### src/rtl/hap_pkg.sv
// Shared definitions for the Harvard Architecture Processor compare datapath:
// compare opcodes, sequencer states and the opcode-class helper.
package hap_pkg;

  localparam logic [4:0] OP_LT  = 5'b01011;
  localparam logic [4:0] OP_GT  = 5'b01100;
  localparam logic [4:0] OP_EQ  = 5'b01101;
  localparam logic [4:0] OP_GTE = 5'b01110;
  localparam logic [4:0] OP_LTE = 5'b01111;
  localparam logic [4:0] OP_NE  = 5'b10000;

  typedef enum logic [1:0] {
    ST_IDLE  = 2'd0,
    ST_READ  = 2'd1,
    ST_EXEC  = 2'd2,
    ST_WRITE = 2'd3
  } state_e;

  function automatic logic is_cmp_op(input logic [4:0] op);
    logic res;
    case (op)
      OP_LT, OP_GT, OP_EQ, OP_GTE, OP_LTE, OP_NE: res = 1'b1;
      default:                                    res = 1'b0;
    endcase
    return res;
  endfunction

endpackage

### src/rtl/cmp_eval.sv
// Combinational unsigned comparator for the six compare opcodes.
// Non-compare opcodes evaluate to 0.
module cmp_eval
  import hap_pkg::*;
#(
  parameter int DATA_W = 3
) (
  input  logic [4:0]        opcode,
  input  logic [DATA_W-1:0] a,
  input  logic [DATA_W-1:0] b,
  output logic              result
);

  always_comb begin
    result = 1'b0;
    case (opcode)
      OP_LT:   result = (a <  b);
      OP_GT:   result = (a >  b);
      OP_EQ:   result = (a == b);
      OP_GTE:  result = (a >= b);
      OP_LTE:  result = (a <= b);
      OP_NE:   result = (a != b);
      default: result = 1'b0;
    endcase
  end

endmodule

### src/rtl/compare_seq.sv
// Four-state sequencer (IDLE/READ/EXEC/WRITE) that reads two registers,
// compares them unsigned and writes the 0/1 result back to the register file.
module compare_seq
  import hap_pkg::*;
#(
  parameter int DATA_W = 3,
  parameter int ADDR_W = 3
) (
  input  logic              clk,
  input  logic              rst,
  input  logic              instr_valid,
  output logic              instr_ready,
  input  logic [4:0]        opcode,
  input  logic [ADDR_W-1:0] rs1_addr,
  input  logic [ADDR_W-1:0] rs2_addr,
  input  logic [ADDR_W-1:0] rd_addr,
  output logic [ADDR_W-1:0] rf_ra1,
  output logic [ADDR_W-1:0] rf_ra2,
  input  logic [DATA_W-1:0] rf_rd1,
  input  logic [DATA_W-1:0] rf_rd2,
  output logic              rf_we,
  output logic [ADDR_W-1:0] rf_wa,
  output logic [DATA_W-1:0] rf_wd,
  output logic              flag,
  output logic              done,
  output logic              illegal
);

  state_e            state;
  logic [4:0]        op_q;
  logic [ADDR_W-1:0] rd_q;
  logic              cmp_res;

  assign instr_ready = (state == ST_IDLE);

  cmp_eval #(.DATA_W(DATA_W)) u_eval (
    .opcode (op_q),
    .a      (rf_rd1),
    .b      (rf_rd2),
    .result (cmp_res)
  );

  // The read addresses are loaded on the accept edge so they are already on
  // the register-file ports throughout READ; read data then lands in EXEC.
  always_ff @(posedge clk) begin
    if (rst) begin
      state   <= ST_IDLE;
      op_q    <= 5'd0;
      rd_q    <= {ADDR_W{1'b0}};
      rf_ra1  <= {ADDR_W{1'b0}};
      rf_ra2  <= {ADDR_W{1'b0}};
      rf_we   <= 1'b0;
      rf_wa   <= {ADDR_W{1'b0}};
      rf_wd   <= {DATA_W{1'b0}};
      flag    <= 1'b0;
      done    <= 1'b0;
      illegal <= 1'b0;
    end else begin
      rf_we   <= 1'b0;
      done    <= 1'b0;
      illegal <= 1'b0;
      case (state)
        ST_IDLE: begin
          if (instr_valid) begin
            if (is_cmp_op(opcode)) begin
              op_q   <= opcode;
              rd_q   <= rd_addr;
              rf_ra1 <= rs1_addr;
              rf_ra2 <= rs2_addr;
              state  <= ST_READ;
            end else begin
              illegal <= 1'b1;
            end
          end
        end
        ST_READ: begin
          state <= ST_EXEC;
        end
        // Operands are consumed here, so a write to rs1/rs2 in WRITE is harmless.
        ST_EXEC: begin
          rf_we <= 1'b1;
          rf_wa <= rd_q;
          rf_wd <= {{(DATA_W-1){1'b0}}, cmp_res};
          flag  <= cmp_res;
          done  <= 1'b1;
          state <= ST_WRITE;
        end
        ST_WRITE: begin
          state <= ST_IDLE;
        end
        default: begin
          state <= ST_IDLE;
        end
      endcase
    end
  end

endmodule

### config.mk
export PLATFORM = ihp-sg13g2
export DESIGN_NAME = compare_seq
export DESIGN_NICKNAME = d
export VERILOG_FILES = /design/src/rtl/hap_pkg.sv /design/src/rtl/cmp_eval.sv /design/src/rtl/compare_seq.sv
export SDC_FILE = /design/constraint.sdc
export NUM_CORES = 1
export LEC_CHECK = 0
export BUFFER_PORTS_ARGS = -buffer_cell sg13g2_buf_1
export CORE_MARGIN = 18
export CORE_UTILIZATION = 31
export DETAILED_ROUTE_END_ITERATION = 10
export PLACE_DENSITY = 0.52
export SLEW_MARGIN = 10
export SYNTH_ARGS = -nofsm -noshare
export SYNTH_HDL_FRONTEND = slang
export SYNTH_SLANG_ARGS = --single-unit
### constraint.sdc
create_clock -name clk -period 0.8 [get_ports clk]
set_input_delay 0.08 -clock clk [delete_from_list [all_inputs] [get_ports clk]]
set_output_delay 0.08 -clock clk [all_outputs]
set_load 0.03 [all_outputs]
Word-level counts from Yosys, hierarchy flattened
Index checks and enable logic that the tools add are counted.
Storage, ports and cells
  register bits after elaboration: 22
  bits in latches: 0
  RAM bits: 0
  bits in read-only memories: 0
  bits of input ports: 23
  output and inout port bits: 17
  memories: 0
Cells by class
  add/sub/neg operators: 0
  multiply operators: 0
  divide/modulo/power cells: 0
  order comparisons: 4
  equality and inequality tests: 19
  shift operators: 0
  mux-type cells: 10
  bitwise logic cells: 2
  reduce and logical (&&, ||, !) cells: 5
Operators with widths (number)
  == test 5 x 4 -> 1 bit (second input constant): 10
  == test 5 bit (second input constant): 2
  case mux 2 bit (4 select lines): 1
  two-way mux 1 bit: 6
  case mux 1 bit (6 select lines): 1
  OR reduction 6 bit: 1
  == test 2 bit (second input constant): 2
  two-way mux 2 bit: 2
  == test 3 bit: 1
  >= comparator 3 bit: 1
  greater-than comparator 3 bit: 1
  <= comparator 3 bit: 1
  < comparator 3 bit: 1
  != test 3 bit: 1
  AND reduction 3 bit: 1
  OR reduction 3 bit: 1
  == test 2 x 1 -> 1 bit (second input constant): 1
  logical NOT 2 bit: 1
  != test 2 x 1 -> 1 bit (second input constant): 1
  != test 2 bit (second input constant): 1
  NOT 1 bit: 2
  AND reduction 2 bit: 1

Logic depth before layout (Yosys ltp)
Gate-level depths: netlist of the first run.
  word-level depth: 9
  gate-level depth with buffers: 8
  depth with buffers taken out: 6

By module
From an unflattened synthesis of the first run, not the netlist that was laid out.
Unflattened totals
  cells, all modules: 128
  area, all modules: 2177.2 um^2
By module, submodules not included
  compare_seq: instances 1, cells an instance 106, area an instance 1954.1 um^2, seq. area each 1077.8 um^2
  cmp_eval: instances 1, cells an instance 22, area an instance 223.2 um^2, seq. area each 0.0 um^2

Worst setup path after synthesis of the first run
OpenSTA, ideal clock, no wires.
  path type: register -> register
  start: register state[0]
  end: register rf_ra1[2]
  setup time: 0.122 ns
  arrival time: 0.913 ns
  data required time: 0.678 ns
  slack: -0.235 ns
  cell stages (with the launch flop): 8
  path buffers: 2
  clock period less this slack: 1.035 ns
  cell sequence: dfrbpq_1 > nor2_1 > nand2_1 > nor2b_2 > buf_8 > buf_8 > nand2b_1 > a21oi_1
Between the ends
  longest elaborated chain between the ends: 2
Ends and longest elaborated chain
  from (decl): line compare_seq.sv:29  | state_e state;
  from (signal assigned): line compare_seq.sv:47  | state <= ST_IDLE;
  from (signal assigned): line compare_seq.sv:70  | state <= ST_READ;
  from (signal assigned): line compare_seq.sv:77  | state <= ST_EXEC;
  logical NOT 2 bit
  named net instr_ready: line compare_seq.sv:12  | output logic instr_ready,
  AND reduction 3 bit (no line)
  to (signal assigned): line compare_seq.sv:50  | rf_ra1 <= {ADDR_W{1'b0}};
  to (signal assigned): line compare_seq.sv:68  | rf_ra1 <= rs1_addr;
  to (decl): line compare_seq.sv:17  | output logic [ADDR_W-1:0] rf_ra1,
The timed path passes the listed nets, and every way through them passes these cells.
A chain may end at the register's enable or synchronous reset.

Worst setup path in the final report of the first run
  start: register state[0]
  end: register rd_q[0]
Between the ends
  longest elaborated chain between the ends: 2
Ends and longest elaborated chain
  logical NOT 2 bit: line compare_seq.sv:62  | case (state)
  AND reduction 3 bit (no line)
  to (signal assigned): line compare_seq.sv:49  | rd_q <= {ADDR_W{1'b0}};
  to (signal assigned): line compare_seq.sv:67  | rd_q <= rd_addr;
  to (decl): line compare_seq.sv:31  | logic [ADDR_W-1:0] rd_q;
Every way passes these cells.

==> parameters.txt, run 1 <==
Parameter                              Value

Drt
  Final routed wirelength across all metal layers    3.93 mm
  Pre-antenna DRT Iters    4
  Remaining routing DRC violations    0
  Routed vias    1,012
  Initial DRC Count    59
  Avg WL per Cell    18.8 microns
  Number of routed nets with antenna violations    0
  Number of vias per cell after detailed routing    4.84

Floorplanning
  Area of the core region    6440 sq um
  Die Footprint    13,900 sq um
  Initial core utilization    32.2%
  DIE HEIGHT    118 microns
  Tap cells    0
  X dimension of the die    118 microns
  Number of standard-cell rows in the floorplan    21
  Top Ports    40

Final layout
  Fin cells    209
  Area growth syn-to-layout    33.8%
  Post-layout instance area    2770 sq um
  Proportion of layout cells with a drive suffix above 1    15.3%
  Diodes inserted    0
  Filler instances    424
  Final net count    232

Hold path
  Hold WC Path Type    in -> reg

STA
  Total count of max-transition violations in the final report    0
  Total of endpoints with negative setup slack in the final report    6
  Setup clock skew after layout    6.99 ps
  Min setup slack post-route    -13.4 ps
  Normalized max-slew margin    93.9%
  Final hold slack    60.3 ps
  Number of max-fanout violations in the final report    0
  Final Critical Period    813 ps
  Slew @ Worst Pin    152 ps
  Maximum operating frequency    1230 MHz
  Portion of the clock cycle consumed by the worst path in the final layout    102%
  Final Hold Violating Endpoints    0
  Unrepaired setup endpoints after global routing    yes

Synth
  Warnings from Yosys    1
  Total of flip-flops plus latches after synthesis    22
  Synth cell count leaders    sg13g2_dfrbpq_1 (22), sg13g2_a21oi_1 (20), sg13g2_nand2_1 (20)
  Total standard cell area after synthesis    2070 sq um
  Syn_area_per_cell    16.3 sq um
  Main area contributors after synthesis    sg13g2_dfrbpq_1 (52%), sg13g2_a21oi_1 (8.7%), sg13g2_nand2b_1 (7.4%)
  Share of the synthesized area in the top cell type    52.0%
  Most used standard cell by instance count after synthesis    sg13g2_dfrbpq_1
  Seq/Total Area, Yosys    52.0%
  Primary FF master, synth    sg13g2_dfrbpq_1
  Cell type contributing the most total cell area after synthesis    sg13g2_dfrbpq_1
  Mapped Cells    127
  Count of distinct cell types in the synthesized netlist    24

Worst setup path
  Cell occurring most often along the worst timing path    sg13g2_buf_8
  Signal arrival time at the worst endpoint    870 ps
  Delay of the slowest cell on the worst path    190 ps
  Startpoint type of the worst setup path    flop
  Worst Path Class, Setup    reg -> reg
  Slowest cell on crit path    sg13g2_dfrbpq_2
  CP cell instances    nor2_2, nand2_2, nor2b_2, buf_8, buf_8, nand2_1, a21oi_1
  Worst path required time    860 ps
  Worst Setup End Kind    flop
  Largest fanout on the critical path    8

GRT
  Remaining Overflow, GRT    0
  Total routing usage reported by global routing    4.18%
  Maximum number of pins on one net before global-route repair    9
  Wire length of the first global-routing pass    6.45 mm
  Antenna violations before repair    0
  Via count of the first global-routing pass    1,088

CTS
  Clock tree buffer depth    2
  H-Tree Level Count    2
  TritonCTS clock tree    built
  Clock sink count    22
  Clock slew at reported path FFs    50 ps
  Clk Latency, worst-skew pair    190 ps
  Number of buffers created by CTS    5
  Hold buffer count at cts    0
  Root cell of the clock tree    sg13g2_buf_4

Power and ir drop
  Worst-case vdd ir drop    6.46 mV
  Total power draw    2280 uW
  Total power density per cell area    820 nW/um^2
  Leakage power total    0.235 uW

Run status
  Result of the run    finished with violations
  Violations in the final reports    setup timing

Placed design
  Half-perimeter wire length after detailed placement    3.19 mm
  Number of placed instances, taps included    196
  Final weighted congestion in routability-driven placement    0.511
  Cell area reported after detailed placement    2540 sq um
  Port buffer count    37

Run
  Count of maximum capacitance violations    0
[logic make-up after synthesis]
family | synth area share [%]
flip-flops | 52.0
buffers and inverters | 7.17
AO/OA/AOI/OAI | 12.3
AND/OR/NAND/NOR | 25.7
other | 0.700
XOR/XNOR | 2.10
[sequential cells by signal, summed over array words and instances, names as in the netlist, 2 cells and up]
name	cells
state	2
rf_ra1	3
rf_wa	3
rd_q	3
op_q	5
rf_ra2	3
[cell type report]
type                            instances  area [sq um]  area share [%]
Sequential cell                        22          1080            39.0
Multi-Input combinational cell         89           884            31.9
Timing Repair Buffer                   62           523            18.8
Tie cell                               24           174            6.28
Clock buffer                            5          72.6            2.62
Clock inverter                          2          10.9           0.392
Inverter                                5          27.2           0.981
[worst max-delay path, delay by kind of cell, from the launching register on]
kind | cells | cell delay, ps
compound gates | 1 | 70
flops | 1 | 190
buf+inv | 2 | 170
simple gates | 4 | 250
[cells in the final DEF, fill, tap and decap left out, types with 3 or more instances in the layout]
master	instances
sg13g2_buf_1	54
sg13g2_tiehi	22
sg13g2_dfrbpq_1	19
sg13g2_nand2b_1	17
sg13g2_a21oi_1	16
sg13g2_nand2_1	16
sg13g2_inv_1	7
sg13g2_nand2_2	5
sg13g2_o21ai_1	5
sg13g2_buf_4	5
sg13g2_a21oi_2	4
sg13g2_nor3_1	4
sg13g2_buf_2	4
sg13g2_buf_8	4
sg13g2_nor2_2	3
sg13g2_xor2_1	3
sg13g2_dfrbpq_2	3
[report_power, final]
| group | internal [uW] | switching (uW) | total (uW) |
|---|---|---|---|
| Clock | 238 | 238 | 476 |
| Sequential | 1530 | 12.8 | 1550 |
| Combinational | 111 | 142 | 253 |
| Total | 1880 | 393 | 2280 |
[what timing repair did]
item                       CTS  global route
setup buffers                3             3
pin swaps                    1             8
cloned                       0             0
gates resized for setup      6            12
setup endpoints to repair   17            18
[layer usage]
metal | GRT usage, % | wire length (microns) | vias to the layer above
Metal1 | - | - | 576
Metal2 | 11.0 | 2110 | 421
Metal3 | 6.32 | 1720 | 15
Metal4 | 0 | 104 | 0
Metal5 | 0 | 0 | -
[through the flow]
step | setup TNS [ps] | utilization, % | setup slack [ps]
CTS | -12.9 | 42.1 | -11.5
detailed placement | -3460 | 39.4 | -259
global placement | -2640 | 39.4 | -195
global route | -847 | 43.1 | -63.6
finish | -27.1 | 43.1 | -13.4
floorplan | -965 | - | -75.7
[path summary, 6_finish.rpt]
kind | to | cells after the start | slack, ps | startpoint
min | rf_ra2[2] | 3 | 60 | rs2_addr[2]
max | rd_q[0] | 7 | -10 | state[0]
min reg2reg | rf_wa[1] | 2 | 300 | rf_wa[1]
max reg2reg | rd_q[0] | 7 | -10 | state[0]
(Power assumes the default switching activity.)
==> inputs of run 2 (changes only) <==
--- a/config.mk
+++ b/config.mk
@@ -10,6 +10,7 @@
 export CORE_UTILIZATION = 31
 export DETAILED_ROUTE_END_ITERATION = 10
 export PLACE_DENSITY = 0.52
+export REMOVE_ABC_BUFFERS = 1
 export SLEW_MARGIN = 10
 export SYNTH_ARGS = -nofsm -noshare
 export SYNTH_HDL_FRONTEND = slang
==> run 2 against run 1 <==
Net effect: the flow still finishes with violations (setup timing); count of clock-buffer cells in the layout unchanged; critical path depth unchanged; register-to-register slack worse by 20 ps; critical path type unchanged; flip-flop and latch count stayed put; largest power group unchanged; core utilization rose by 2.2 points; hold slack worse by 12 ps; routed wire length is 6.2% higher; clock power grew 3%; clock skew decreased by 2.3 ps.
==> parameters.txt, run 2 (synthesized netlist as in run 1, its figures left out) <==
Parameter                              Value

Final layout
  Final core utilization    45.3%
  Filler instances    413
  Diodes inserted    0
  Final net count    238
  Post-layout instance area    2910 sq um
  Area of the multi-input gates    929 sq um
  Proportion of layout cells with a drive suffix above 1    19.1%
  Area growth syn-to-layout    40.5%
  Top register by number of flip-flops    op_q
  Register Area    1080 sq um
  Leading cell types in the layout, fill and taps excluded    sg13g2_buf_1 (59), sg13g2_tiehi (22), sg13g2_dfrbpq_1 (20)
  Largest register FFs    5
  Leading cell type in the layout, fill and taps excluded    sg13g2_buf_1

Power and ir drop
  Leakage power total    0.231 uW
  Worst-case vdd ir drop    7.02 mV
  Total power density per cell area    796 nW/um^2

Worst setup path
  Worst Setup End Kind    flop
  Signal arrival time at the worst endpoint    910 ps
  Largest fanout on the critical path    7
  Startpoint type of the worst setup path    flop
  Cell occurring most often along the worst timing path    sg13g2_buf_8
  CP cell instances    nor2_2, nand2_2, nor2b_2, buf_8, buf_8, nand2b_1, a21oi_2
  Start of the worst register-to-register path    state[0]
  Slowest cell on crit path    sg13g2_dfrbpq_2
  Worst path required time    880 ps
  Worst Reg-to-Reg Cells    7
  Worst R2R End    rf_ra2[2]
  Delay of the slowest cell on the worst path    190 ps
  Worst Path Class, Setup    reg -> reg
  Register-to-register setup slack    -30 ps

Drt
  Final routed wirelength across all metal layers    4.17 mm
  Remaining routing DRC violations    0
  Number of vias per cell after detailed routing    4.83
  Initial DRC Count    44
  Metal3 wire len    1.68 mm
  Metal4 WL    39 microns
  Pre-antenna DRT Iters    4
  Avg WL per Cell    19.4 microns
  Number of routed nets with antenna violations    0
  Routed vias    1,038
  Routed Metal2 length    2.45 mm

CTS
  Hold buffer count at cts    0
  Clk Latency, worst-skew pair    190 ps
  Clock slew at reported path FFs    40 ps
  H-Tree Level Count    2
  Root cell of the clock tree    sg13g2_buf_4
  Clock sink count    22
  TritonCTS clock tree    built
  Clock tree buffer depth    2
  Number of buffers created by CTS    5

STA
  Total Negative Setup Slacks    -260 ps
  Final Hold Violating Endpoints    0
  Total of endpoints with negative setup slack in the final report    14
  Total count of max-transition violations in the final report    0
  Min setup slack post-route    -31.1 ps
  Portion of the clock cycle consumed by the worst path in the final layout    104%
  Normalized max-slew margin    93.6%
  Maximum operating frequency    1200 MHz
  Final Critical Period    831 ps
  Number of max-fanout violations in the final report    0
  Setup clock skew after layout    4.68 ps
  Slew @ Worst Pin    160 ps
  Unrepaired setup endpoints after global routing    yes

GRT
  Wire length of the first global-routing pass    6.78 mm
  Via count of the first global-routing pass    1,085
  Antenna violations before repair    0
  Total routing usage reported by global routing    4.49%
  Maximum number of pins on one net before global-route repair    9
  Remaining Overflow, GRT    0

Hold path
  Hold Path End    rd_q[0]
  Hold WC Path Type    in -> reg
  Hold Path Origin    rd_addr[0]
  Hold-critical path depth    3

Floorplanning
  Area of the core region    6440 sq um
  Tap cells    0
  Die Footprint    13,900 sq um
  Top Ports    40
  DIE HEIGHT    118 microns
  X dimension of the die    118 microns
  Number of standard-cell rows in the floorplan    21
  Initial core utilization    32.2%

Run status
  Result of the run    finished with violations
  Violations in the final reports    setup timing

Placed design
  Half-perimeter wire length after detailed placement    3.31 mm
  Final weighted congestion in routability-driven placement    0.502
  Cell area reported after detailed placement    2570 sq um
  Port buffer count    37
  Setup slack at placement    -237 ps

Run
  Count of maximum capacitance violations    0
run 2: cell type report:
type | instances | share of cell area [%]
Multi-Input combinational cell | 89 | 31.9
Tie cell | 24 | 5.98
Clock buffer | 5 | 2.49
Clock inverter | 2 | 0.374
Inverter | 5 | 0.934
Sequential cell | 22 | 37.1
Timing Repair Buffer | 68 | 21.2
run 2: what timing repair did:
action | 4_1_cts | 5_1_grt
gates cloned | 0 | 0
gates resized for setup | 15 | 20
pin swaps | 6 | 7
setup buffers | 3 | 4
setup endpoints to repair | 18 | 19
run 2: worst max-delay path: cells and delay by family (launching register included):
kind / cells / cell delay, ps
buffers and inverters: 2 / 180
flip-flops: 1 / 190
AND/OR/NAND/NOR: 4 / 290
AO/OA/AOI/OAI: 1 / 60
run 2: layer usage:
| layer | vias to the layer above | track usage [%] | share of wire [%] |
|---|---|---|---|
| Metal4 | 0 | 0 | 0.94 |
| Metal2 | 438 | 12.2 | 59 |
| Metal1 | 588 | - | - |
| Metal5 | - | 0 | 0 |
| Metal3 | 12 | 6.53 | 40 |
run 2: power breakdown:
group	total, uW	switching (uW)	internal, uW
Clock	491	253	238
Combinational	283	152	131
Sequential	1550	14.0	1530
run 2: worst max path at each step:
stage                     slack, ps  cells after the start       from   endpoint
final                           -30                      7   state[0]  rf_ra2[2]
after global routing            -90                      7   state[0]  rf_ra2[2]
after CTS                       -20                      7   state[1]  rf_ra2[2]
after detailed placement       -240                      8  opcode[0]  rf_ra2[2]
after global placement         -190                      8  opcode[0]  rf_ra2[2]
after floorplan                -360                      5   state[0]  rf_ra1[0]
run 2: through the flow:
stage,hold WS (ps),instances,power (uW)
final,48.0,215,2320
after global routing,37.2,215,2410
after CTS,40.1,212,2310
after detailed placement,249,202,1790
after global placement,247,202,1780
after floorplan,133,140,1680
==> inputs of run 3 (changes only) <==
--- a/config.mk
+++ b/config.mk
@@ -9,9 +9,10 @@
 export CORE_MARGIN = 18
 export CORE_UTILIZATION = 31
 export DETAILED_ROUTE_END_ITERATION = 10
-export PLACE_DENSITY = 0.52
+export PLACE_DENSITY = 0.51
 export REMOVE_ABC_BUFFERS = 1
 export SLEW_MARGIN = 10
 export SYNTH_ARGS = -nofsm -noshare
 export SYNTH_HDL_FRONTEND = slang
+export SYNTH_HIERARCHICAL = 1
 export SYNTH_SLANG_ARGS = --single-unit
==> run 3 against run 2 <==
Net effect: the run still ends with setup timing unresolved; worst setup slack worse by 49 ps; count of clock-buffer cells in the layout unchanged; clock power fell by 3%; design area up 1.1%; via count shrank 3.4%; total power decreased by 1.3%; sequential power is essentially flat; sequential share of layout area shrank 0.47 points; cell count is 0.47% higher; largest cell class unchanged.
==> parameters.txt, run 3 <==
Parameter                              Value

STA
  Slew @ Worst Pin    155 ps
  Portion of the clock cycle consumed by the worst path in the final layout    110%
  Total of endpoints with negative setup slack in the final report    15
  Number of max-fanout violations in the final report    0
  Final Hold Violating Endpoints    0
  Maximum operating frequency    1140 MHz
  Unrepaired setup endpoints after global routing    yes
  Setup clock skew after layout    4.13 ps
  Final Critical Period    880 ps
  Min setup slack post-route    -79.7 ps
  Total count of max-transition violations in the final report    0
  Normalized max-slew margin    93.8%
  Total Negative Setup Slacks    -722 ps

CTS
  Clock tree buffer depth    2
  Clock sink count    22
  H-Tree Level Count    2
  Hold buffer count at cts    0
  Clk Latency, worst-skew pair    190 ps
  Clock slew at reported path FFs    40 ps
  Root cell of the clock tree    sg13g2_buf_4
  TritonCTS clock tree    built
  Number of buffers created by CTS    5

Drt
  Number of routed nets with antenna violations    0
  Pre-antenna DRT Iters    4
  Routed vias    1,003
  Remaining routing DRC violations    0
  Number of vias per cell after detailed routing    4.64
  Final routed wirelength across all metal layers    4.06 mm
  Metal3 wire len    1.71 mm
  Initial DRC Count    26
  Metal4 WL    11 microns
  Avg WL per Cell    18.8 microns
  Routed Metal2 length    2.34 mm

Worst setup path
  Slowest cell on crit path    sg13g2_dfrbpq_1
  Cell occurring most often along the worst timing path    sg13g2_nand3_1
  Largest fanout on the critical path    2
  Worst Setup End Kind    flop
  Signal arrival time at the worst endpoint    940 ps
  Worst Path Class, Setup    reg -> reg
  CP cell instances    nor2b_2, buf_2, nand3_1, or2_2, nand3_1, nand2_1, a21oi_2
  Worst path required time    860 ps
  Buffers & Inverters on Critical Path    1
  Cell family contributing the most delay on the critical path    simple AND/OR/NAND/NOR gates
  Delay of the slowest cell on the worst path    180 ps
  Startpoint type of the worst setup path    flop

Floorplanning
  X dimension of the die    120 microns
  DIE HEIGHT    120 microns
  Tap cells    0
  Top Ports    40
  Die Footprint    14,400 sq um
  Area of the core region    6630 sq um
  Initial core utilization    32.8%
  Number of standard-cell rows in the floorplan    21

Synth
  Syn_area_per_cell    17.0 sq um
  Primary FF master, synth    sg13g2_dfrbpq_1
  Most used standard cell by instance count after synthesis    sg13g2_nor2b_1
  Share of the synthesized area in the top cell type    49.5%
  Warnings from Yosys    4
  Total of flip-flops plus latches after synthesis    22
  Seq/Total Area, Yosys    49.5%
  Main area contributors after synthesis    sg13g2_dfrbpq_1 (50%), sg13g2_nor2b_1 (13%), sg13g2_mux2_1 (13%)
  Total standard cell area after synthesis    2180 sq um
  Cell type contributing the most total cell area after synthesis    sg13g2_dfrbpq_1
  Count of distinct cell types in the synthesized netlist    27
  Mapped Cells    128
  Synth cell count leaders    sg13g2_nor2b_1 (32), sg13g2_dfrbpq_1 (22), sg13g2_mux2_1 (15)

GRT
  Remaining Overflow, GRT    0
  Total routing usage reported by global routing    4.11%
  Maximum number of pins on one net before global-route repair    9
  Via count of the first global-routing pass    1,084
  Wire length of the first global-routing pass    6.49 mm
  Antenna violations before repair    0

Final layout
  Post-layout instance area    2950 sq um
  Area growth syn-to-layout    35.3%
  Leading cell types in the layout, fill and taps excluded    sg13g2_buf_1 (61), sg13g2_nor2b_1 (31), sg13g2_tiehi (22)
  Proportion of layout cells with a drive suffix above 1    10.6%
  Diodes inserted    0
  Largest register FFs    5
  Top register by number of flip-flops    op_q
  Final net count    239
  Leading cell type in the layout, fill and taps excluded    sg13g2_buf_1

Power and ir drop
  Total power draw    2290 uW
  Power share of the combinational group    12.1%
  Share of total power consumed by net switching    16.7%
  Total power density per cell area    778 nW/um^2
  Cell internal power dissipation    1910 uW
  Leakage power total    0.239 uW
  Worst-case vdd ir drop    5.11 mV
  Sequential power share    67.2%
  Switch Pwr    383 uW
  Portion of total power attributed to the clock network    20.8%

Run status
  Result of the run    finished with violations
  Violations in the final reports    setup timing

Placed design
  Cell area reported after detailed placement    2780 sq um
  Final weighted congestion in routability-driven placement    0.508
  Port buffer count    37
  Setup slack at placement    -147 ps
  Half-perimeter wire length after detailed placement    3.45 mm

Hold path
  Hold WC Path Type    in -> reg

Run
  Count of maximum capacitance violations    0
-- run 3: cell count changes in the layout (fill, tap and decap cells not counted), moves of 3 or more --
cell / delta
sg13g2_a21oi_2: -6
sg13g2_nand2_2: -9
sg13g2_nand2b_1: -14
sg13g2_nor3_2: -3
sg13g2_xor2_1: -3
sg13g2_o21ai_1: -4
sg13g2_mux2_1: +15
sg13g2_a21oi_1: -7
sg13g2_nor2b_1: +29
-- run 3: routing by layer --
| layer | GRT usage, % | share of wire (%) |
|---|---|---|
| Metal5 | 0 | 0 |
| Metal3 | 6.18 | 42 |
| Metal2 | 10.8 | 58 |
| Metal4 | 0 | 0.27 |
-- run 3: cells by family (layout without fill, tap and decap cells) --
group | count (synthesis) | in the layout | synth area share, %
buffers and inverters | 14 | 80 | 5.00
AO/OA/AOI/OAI | 11 | 11 | 5.08
XOR/XNOR | 2 | 2 | 1.33
flip-flops | 22 | 22 | 49.5
multiplexers | 15 | 15 | 12.5
other | 2 | 24 | 0.667
AND/OR/NAND/NOR | 62 | 62 | 25.9
-- run 3: layout make-up --
| type | count | area (sq um) |
|---|---|---|
| multi-input cells | 90 | 998 |
| tie cells | 24 | 174 |
| clock inverters | 2 | 10.9 |
| inverters | 5 | 27.2 |
| fillers | 432 | 3680 |
| repair buffers | 68 | 584 |
| flip-flops and latches | 22 | 1080 |
| clock buffers | 5 | 72.6 |
-- run 3: path summary, 6_finish.rpt --
check,startpoint,end,slack [ps],cells past startpoint
max reg2reg,op_q[3],flag,-80,7
min,instr_valid,state[0],100,3
max,op_q[3],flag,-80,7
min reg2reg,rf_wa[2],rf_wa[2],300,2
-- run 3: through the flow --
stage          hold WS (ps)  instances  utilization, %
2_1_floorplan           133        141               -
3_3_place_gp            284        207            41.9
3_5_place_dp            287        207            41.9
4_1_cts                96.3        216            43.9
5_1_grt                99.7        216            44.4
6_report               97.5        216            44.4
-- run 3: power groups by stage --
stage / sequential (uW) / combinational, uW / clock (uW)
2_1_floorplan: 1570 / 123 / 0
3_3_place_gp: 1560 / 247 / 0
3_5_place_dp: 1560 / 255 / 0
4_1_cts: 1540 / 269 / 497
5_1_grt: 1540 / 306 / 536
6_report: 1540 / 277 / 476
-- run 3: worst reg2reg max path, stage by stage, from the launching register on --
cell and delay (ps):
sg13g2_dfrbpq_1 180, sg13g2_nor2b_2 110, sg13g2_buf_2 80, sg13g2_nand3_1 70
sg13g2_or2_2 140, sg13g2_nand3_1 50, sg13g2_nand2_1 60, sg13g2_a21oi_2 60
-- run 3: repair_timing --
action,4_1_cts,5_1_grt
gates resized for setup,8,6
setup buffers,2,0
endpoints found under the setup margin,16,19
pin swaps,8,4
